## src/rtl/cache_control.sv

```systemverilog
// Control FSM for the 2-way write-back, write-allocate L1 cache.
// Sequences hit handling, dirty-victim writeback and line refill; keeps saturating hit/miss counters.
module cache_control #(
    parameter int unsigned CNT_WIDTH = 16
) (
    input  logic                 clk,
    input  logic                 reset,
    input  logic                 mem_read,
    input  logic                 mem_write,
    output logic                 mem_resp,
    input  logic                 tag0_hit,
    input  logic                 tag1_hit,
    input  logic                 dirty0,
    input  logic                 dirty1,
    input  logic                 lru,
    input  logic                 pmem_resp,
    output logic                 pmem_read,
    output logic                 pmem_write,
    output logic                 way_sel,
    output logic                 data_load,
    output logic                 tag_load,
    output logic                 valid_load,
    output logic                 dirty_load,
    output logic                 dirty_in,
    output logic                 lru_load,
    output logic                 lru_in,
    output logic                 in_sel,
    output logic                 pmem_addr_sel,
    output logic [CNT_WIDTH-1:0] hit_count,
    output logic [CNT_WIDTH-1:0] miss_count
);

    localparam logic [1:0] S_IDLE      = 2'd0;
    localparam logic [1:0] S_CHECK     = 2'd1;
    localparam logic [1:0] S_WRITEBACK = 2'd2;
    localparam logic [1:0] S_ALLOCATE  = 2'd3;

    logic [1:0]           state_q, state_d;
    logic [CNT_WIDTH-1:0] hit_cnt_q, hit_cnt_d;
    logic [CNT_WIDTH-1:0] miss_cnt_q, miss_cnt_d;
    logic                 refilled_q, refilled_d;

    logic req;
    logic hit;
    logic hit_way;
    logic victim_dirty;

    assign req          = mem_read | mem_write;
    assign hit          = tag0_hit | tag1_hit;
    assign hit_way      = ~tag0_hit;
    assign victim_dirty = lru ? dirty1 : dirty0;

    assign hit_count  = hit_cnt_q;
    assign miss_count = miss_cnt_q;

    always_ff @(posedge clk or posedge reset) begin
        if (reset) begin
            state_q    <= S_IDLE;
            hit_cnt_q  <= '0;
            miss_cnt_q <= '0;
            refilled_q <= 1'b0;
        end else begin
            state_q    <= state_d;
            hit_cnt_q  <= hit_cnt_d;
            miss_cnt_q <= miss_cnt_d;
            refilled_q <= refilled_d;
        end
    end

    // Next state, counter updates and datapath strobes.
    always_comb begin
        state_d       = state_q;
        hit_cnt_d     = hit_cnt_q;
        miss_cnt_d    = miss_cnt_q;
        refilled_d    = refilled_q;
        mem_resp      = 1'b0;
        pmem_read     = 1'b0;
        pmem_write    = 1'b0;
        way_sel       = 1'b0;
        data_load     = 1'b0;
        tag_load      = 1'b0;
        valid_load    = 1'b0;
        dirty_load    = 1'b0;
        dirty_in      = 1'b0;
        lru_load      = 1'b0;
        lru_in        = 1'b0;
        in_sel        = 1'b0;
        pmem_addr_sel = 1'b0;

        case (state_q)
            S_IDLE: begin
                if (req) begin
                    state_d = S_CHECK;
                end
            end
            S_CHECK: begin
                refilled_d = 1'b0;
                if (!req) begin
                    state_d = S_IDLE;
                end else if (hit) begin
                    mem_resp = 1'b1;
                    lru_load = 1'b1;
                    lru_in   = ~hit_way;
                    way_sel  = hit_way;
                    // A simultaneous read and write is serviced as a write.
                    if (mem_write) begin
                        data_load  = 1'b1;
                        in_sel     = 1'b1;
                        dirty_load = 1'b1;
                        dirty_in   = 1'b1;
                    end
                    if (!refilled_q && (hit_cnt_q != {CNT_WIDTH{1'b1}})) begin
                        hit_cnt_d = hit_cnt_q + CNT_WIDTH'(1);
                    end
                    state_d = S_IDLE;
                end else begin
                    way_sel = lru;
                    if (miss_cnt_q != {CNT_WIDTH{1'b1}}) begin
                        miss_cnt_d = miss_cnt_q + CNT_WIDTH'(1);
                    end
                    state_d = victim_dirty ? S_WRITEBACK : S_ALLOCATE;
                end
            end
            S_WRITEBACK: begin
                pmem_write    = 1'b1;
                pmem_addr_sel = 1'b1;
                way_sel       = lru;
                if (pmem_resp) begin
                    state_d = S_ALLOCATE;
                end
            end
            S_ALLOCATE: begin
                pmem_read = 1'b1;
                way_sel   = lru;
                if (pmem_resp) begin
                    data_load  = 1'b1;
                    tag_load   = 1'b1;
                    valid_load = 1'b1;
                    dirty_load = 1'b1;
                    refilled_d = 1'b1;
                    state_d    = S_CHECK;
                end
            end
            default: begin
                state_d = S_IDLE;
            end
        endcase
    end

endmodule

```

## config.mk

```make
export PLATFORM = ihp-sg13g2
export DESIGN_NAME = cache_control
export DESIGN_NICKNAME = d
export VERILOG_FILES = /design/src/rtl/cache_control.sv
export SDC_FILE = /design/constraint.sdc
export NUM_CORES = 1
export LEC_CHECK = 0
export BUFFER_PORTS_ARGS = -buffer_cell sg13g2_buf_2
export CORE_ASPECT_RATIO = 0.75
export CORE_MARGIN = 20
export CORE_UTILIZATION = 54
export CTS_CLUSTER_SIZE = 8
export DETAILED_ROUTE_END_ITERATION = 10
export PLACE_DENSITY = 0.82
export SYNTH_ARGS = -nofsm -noshare
export SYNTH_HDL_FRONTEND = slang
export SYNTH_SLANG_ARGS = --single-unit
```

## constraint.sdc

```tcl
create_clock -name clk -period 1.6 [get_ports clk]
set_input_delay 0 -clock clk [delete_from_list [all_inputs] [get_ports clk]]
set_output_delay 0 -clock clk [all_outputs]
set_load 0.1 [all_outputs]
```

==> impl_metrics.json, run 1 <==
{
  "fin_cells": 272,
  "crit_type": "flip-flop to flip-flop",
  "final_antenna_net_count": 0,
  "firstDrtPassIters": 4,
  "die-height_um": 110,
  "syn_area_mm2": 0.00350,
  "hold_path_class": "input port to async pin",
  "synthToLayoutAreaGrowth_pct": 18.7,
  "startpoint_type": "flip-flop",
  "leakagePower_nw": 136,
  "syn-num-nets": 215,
  "fanout_violations": 0,
  "yosysSeqAreaShare": 0.490,
  "fin_crit_sh": 0.809,
  "syn_inst": 205,
  "port_buffers": 54,
  "clockBufferDepth": 2,
  "clkLatencyLatePin_ns": 0.22,
  "ys_types": 27,
  "worst_slew_pin_slew_ns": 0.388,
  "io_pins": 55,
  "die_w_um": 133,
  "finalMaxSlewViolations": 0,
  "drt_iter0_drc": 49,
  "worstPathBufferInverterCount": 0,
  "grt.total_usage": 0.0668,
  "synth_flop_cell": "dfrbpq_1",
  "powerDensity_mw_per_mm2": 789,
  "clock-root-buffer": "buf_4",
  "row_count": 17,
  "antenna_found_initial": 0,
  "finalClockSkew_ns": 0.00315,
  "drc": 0,
  "cp.required_ns": 1.70,
  "cap_violations": 0,
  "status": "completed",
  "synth_top_area_share": 0.490,
  "post_route_cells_drive_above_1_share": 0.257,
  "critPathSlowestCell": "nand3_1",
  "grt_overflow_total": 0,
  "clk_pin_slew_ns": 0.04,
  "place_hpwl_um": 5300,
  "crit_path_cell_trace": "and4_1 > nand3_1 > nor3_1 > mux2_1",
  "clock_sinks": 35,
  "dp.cells": 257,
  "core-area_mm2": 0.00595,
  "ys_warn_count": 1,
  "tap_cells": 0,
  "max_slew_margin": 0.845,
  "vias": 1659,
  "ys_ff_latch": 35,
  "postSynthAreaPerCell_um2": 17.1,
  "setup_viol": 0,
  "cts-resized-gates": 0,
  "synth_top_area_cell": "dfrbpq_1",
  "cp_top_family": "simple AND/OR/NAND/NOR gates",
  "nets": 279,
  "yosysMostFrequentCell": "dfrbpq_1",
  "period_needed_ns": 1.30,
  "htree_levels": 3,
  "crit_arrival_ns": 1.40,
  "fmax_mhz": 772,
  "max_stage_delay_ns": 0.27,
  "synth.top_cells.by_count": "dfrbpq_1 (35), a21oi_1 (16), nand4_1 (16)",
  "irDropWorstVdd_mv": 11.1,
  "grt_pass1_vias": 1715,
  "hold_viol": 0,
  "cts_buffers": 9,
  "wl_um": 6820,
  "rsz0062_at_grt": "no",
  "start_util": 0.588,
  "diodes": 0,
  "viasPerCell": 6.10,
  "fin_setup_tns_ns": 0,
  "crit_path_end_kind": "flip-flop",
  "cts_tree": "done",
  "synthTopCellsByArea": "dfrbpq_1 (49%), mux2_1 (6.7%), nand4_1 (5.0%)",
  "worst-path-max-fanout": 7,
  "gp_congestion": 0.594,
  "grt_max_degree": 9,
  "avgRoutedWirePerCell_um": 25.1,
  "grt_pass1_wl_um": 10900,
  "die_area_mm2": 0.0146
}
repair_timing:
action	4_1_cts	5_1_grt
setup buffers	0	0
endpoints found under the hold margin	1	0
hold buffers	1	0
power by group:
| group | switching, mW | internal [mW] |
|---|---|---|
| sequential | 0.128 | 1.39 |
| combinational | 1.06 | 0.279 |
| clock | 0.203 | 0.215 |
| total | 1.39 | 1.89 |
per-layer routing:
metal	GRT usage	vias up	wire length, um	share of wire
Metal1	-	891	-	-
Metal2	0.154	752	3430	0.50
Metal3	0.117	14	3320	0.49
Metal4	0	2	56	0.0082
Metal5	0	-	8	0.0012
state kept, by name (all words and copies together) (netlist names):
signal	cells
hit_count	16
miss_count	16
state_q	2
refilled_q	1
final timing paths:
path / startpoint / endpoint / slack [ns] / cells after the start
setup / recovery: hit_count[1]$_DFFE_PP0P_ / hit_count[9]$_DFFE_PP0P_ / 0.30 / 4
hold / removal: reset / miss_count[3]$_DFFE_PP0P_ / 0.09 / 2
setup reg to reg: hit_count[1]$_DFFE_PP0P_ / hit_count[9]$_DFFE_PP0P_ / 0.30 / 4
hold reg to reg: miss_count[10]$_DFFE_PP0P_ / miss_count[10]$_DFFE_PP0P_ / 0.29 / 1
max in group asynchronous: reset / state_q[0]$_DFFE_PP0P_ / 1.06 / 4
min in group clk: tag1_hit / state_q[1]$_DFFE_PP0P_ / 0.10 / 4
worst reg2reg max path, stage delays in order (launching register included):
cell      delay [ns]
dfrbpq_1        0.23
and4_1          0.24
nand3_1         0.27
nor3_1          0.24
mux2_1          0.20
metrics by stage:
stage | worst slack, ns | power (mW) | instance area [um^2] | utilization | hold slack (ns)
after global routing | 0.187 | 3.41 | 4150 | 0.697 | 0.0888
after global placement | 0.340 | 2.85 | 3980 | 0.668 | 0.205
final | 0.305 | 3.28 | 4150 | 0.697 | 0.0901
after floorplan | 0.0387 | 2.60 | 3500 | - | 0.122
after CTS | 0.290 | 3.29 | 4150 | 0.697 | 0.0905
after detailed placement | 0.324 | 2.87 | 3980 | 0.668 | 0.208
cells in the final DEF, fill, tap and decap left out, drive strengths merged, types with 9 or more instances in the layout:
master / n
inv: 13
o21ai: 9
nand2: 13
dfrbpq: 35
nor2: 11
nand4: 16
a21oi: 16
buf: 72
mux2: 13
and2: 12
nand3: 13
cell type report:
type                    count  area [um^2]
clock buffers               9          131
clock inverters             5         27.2
fillers                   284         1800
inverters                   8         43.5
multi-input cells         151         1660
flip-flops and latches     35         1710
repair buffers             64          572
logic make-up after synthesis:
family | after synthesis | share of synthesized area
AND/OR/NAND/NOR | 100 | 0.289
flip-flops | 35 | 0.490
multiplexers | 13 | 0.0674
AO/OA/AOI/OAI | 26 | 0.0685
buffers and inverters | 19 | 0.0353
XOR/XNOR | 12 | 0.0498
No activity file was read; power rests on OpenSTA's default activity.
==> run 2: changes to the inputs <==
CORE_UTILIZATION = 48   (was 54)
PLACE_DENSITY = 0.77   (was 0.82)
clock period = 1.1 ns   (was 1.6 ns; I/O delays follow)
==> run 2 against run 1 <==
Power up 57%. Utilization down 0.17 points. Sequential power up 45%. Largest power group is now combinational logic. Die area up 8.3%.
==> impl_metrics.json, run 2 (same netlist as run 1, synthesis figures left out) <==
{
  "status": "completed",
  "grt_max_degree": 9,
  "layout_commonest_cell": "buf_2",
  "rsz0062_at_grt": "yes",
  "firstDrtPassIters": 4,
  "final_antenna_net_count": 0,
  "die-height_um": 114,
  "grt_overflow_total": 0,
  "drc": 0,
  "leakagePower_nw": 161,
  "synthToLayoutAreaGrowth_pct": 33.1,
  "cts_tree": "done",
  "worst_slew_pin_slew_ns": 0.271,
  "drt_iter0_drc": 100,
  "viasPerCell": 5.84,
  "clkLatencyLatePin_ns": 0.23,
  "vias": 1787,
  "max_slew_margin": 0.892,
  "nets": 312,
  "hold_path_class": "input port to async pin",
  "grt.total_usage": 0.0678,
  "htree_levels": 3,
  "setup_viol": 0,
  "crit_path_end_kind": "output port",
  "startpoint_type": "flip-flop",
  "whs_ns": 0.0906,
  "irDropWorstVdd_mv": 13.6,
  "avgRoutedWirePerCell_um": 24.8,
  "die_w_um": 139,
  "tap_cells": 0,
  "clockBufferDepth": 2,
  "worst-path-max-fanout": 6,
  "post_route_cells_drive_above_1_share": 0.412,
  "grt_pass1_wl_um": 11700,
  "cp.required_ns": 1.10,
  "clock-root-buffer": "buf_4",
  "start_util": 0.522,
  "route.metal4.wl_um": 66,
  "wl_metal3_um": 3720,
  "dp_slack_ns": 0.0131,
  "diodes": 0,
  "antenna_found_initial": 0,
  "port_buffers": 54,
  "setup_slack_ns": 0.0327,
  "hold_viol": 0,
  "fmax_mhz": 937,
  "wl_metal2_um": 3800,
  "core-area_mm2": 0.00670,
  "grt_pass1_vias": 1863,
  "crit_type": "flip-flop to output port",
  "cts_buffers": 9,
  "gp_congestion": 0.556,
  "cap_violations": 0,
  "clock_sinks": 35,
  "fanout_violations": 0,
  "clk_pin_slew_ns": 0.04,
  "finalClockSkew_ns": 0.00734,
  "layout_common_cells": "buf_2 (56), buf_1 (34), dfrbpq_2 (28)",
  "crit_arrival_ns": 1.07,
  "powerDensity_mw_per_mm2": 1100,
  "row_count": 18,
  "die_area_mm2": 0.0158,
  "io_pins": 55,
  "finalMaxSlewViolations": 0,
  "place_hpwl_um": 5770,
  "fin_crit_sh": 0.970,
  "wl_um": 7590,
  "period_needed_ns": 1.07
}
run 2: routing by layer:
metal	track usage	vias up	part of all wire
Metal5	0	-	0
Metal4	0	0	0.0087
Metal3	0.115	14	0.49
Metal2	0.162	812	0.50
Metal1	-	961	-
run 2: worst paths after layout:
check / to / from / slack [ns] / depth (start not counted)
max: data_load / state_q[0]$_DFFE_PP0P_ / 0.03 / 5
min: miss_count[10]$_DFFE_PP0P_ / reset / 0.09 / 2
max reg2reg: hit_count[7]$_DFFE_PP0P_ / state_q[1]$_DFFE_PP0P_ / 0.04 / 6
min reg2reg: miss_count[10]$_DFFE_PP0P_ / miss_count[10]$_DFFE_PP0P_ / 0.29 / 1
max in group asynchronous: miss_count[4]$_DFFE_PP0P_ / reset / 0.69 / 3
min in group clk: state_q[1]$_DFFE_PP0P_ / tag1_hit / 0.11 / 4
run 2: repair_timing:
item,4_1_cts,5_1_grt
cloned,0,0
resized for setup,5,14
setup buffers,1,10
pin swaps,0,8
hold buffers,1,0
hold endpoints to repair,1,0
endpoints found under the setup margin,5,32
run 2: where the power goes:
group / total, mW / internal [mW] / switching [mW]
Sequential: 2.20 / 2.06 / 0.145
Clock: 0.632 / 0.323 / 0.309
Combinational: 2.29 / 0.624 / 1.67
Total: 5.13 / 3.00 / 2.12
run 2: worst max-delay path, stage by stage, from the launching register on:
cell and delay, ns:
dfrbpq_1 0.20, buf_1 0.14, and2_2 0.14, and2_2 0.12
or2_2 0.13, buf_8 0.12
run 2: layout make-up:
| class | instances | area, um^2 |
|---|---|---|
| inverter | 8 | 49.0 |
| multi-input combinational | 151 | 1760 |
| sequential | 35 | 1770 |
| clock buffer | 10 | 138 |
| clock inverter | 5 | 27.2 |
| fill | 309 | 2040 |
| timing repair buffer | 97 | 914 |
run 2: per-stage QoR:
stage | cell area [um^2] | power (mW) | instances | TNS, ns | util
3_3_place_gp | 4260 | 4.29 | 279 | 0 | 0.636
3_5_place_dp | 4260 | 4.31 | 279 | 0 | 0.636
5_1_grt | 4660 | 5.31 | 306 | -0.196 | 0.696
4_1_cts | 4490 | 5.00 | 296 | -0.0591 | 0.670
6_report | 4660 | 5.13 | 306 | 0 | 0.696
2_1_floorplan | 3630 | 3.83 | 205 | -1.95 | -
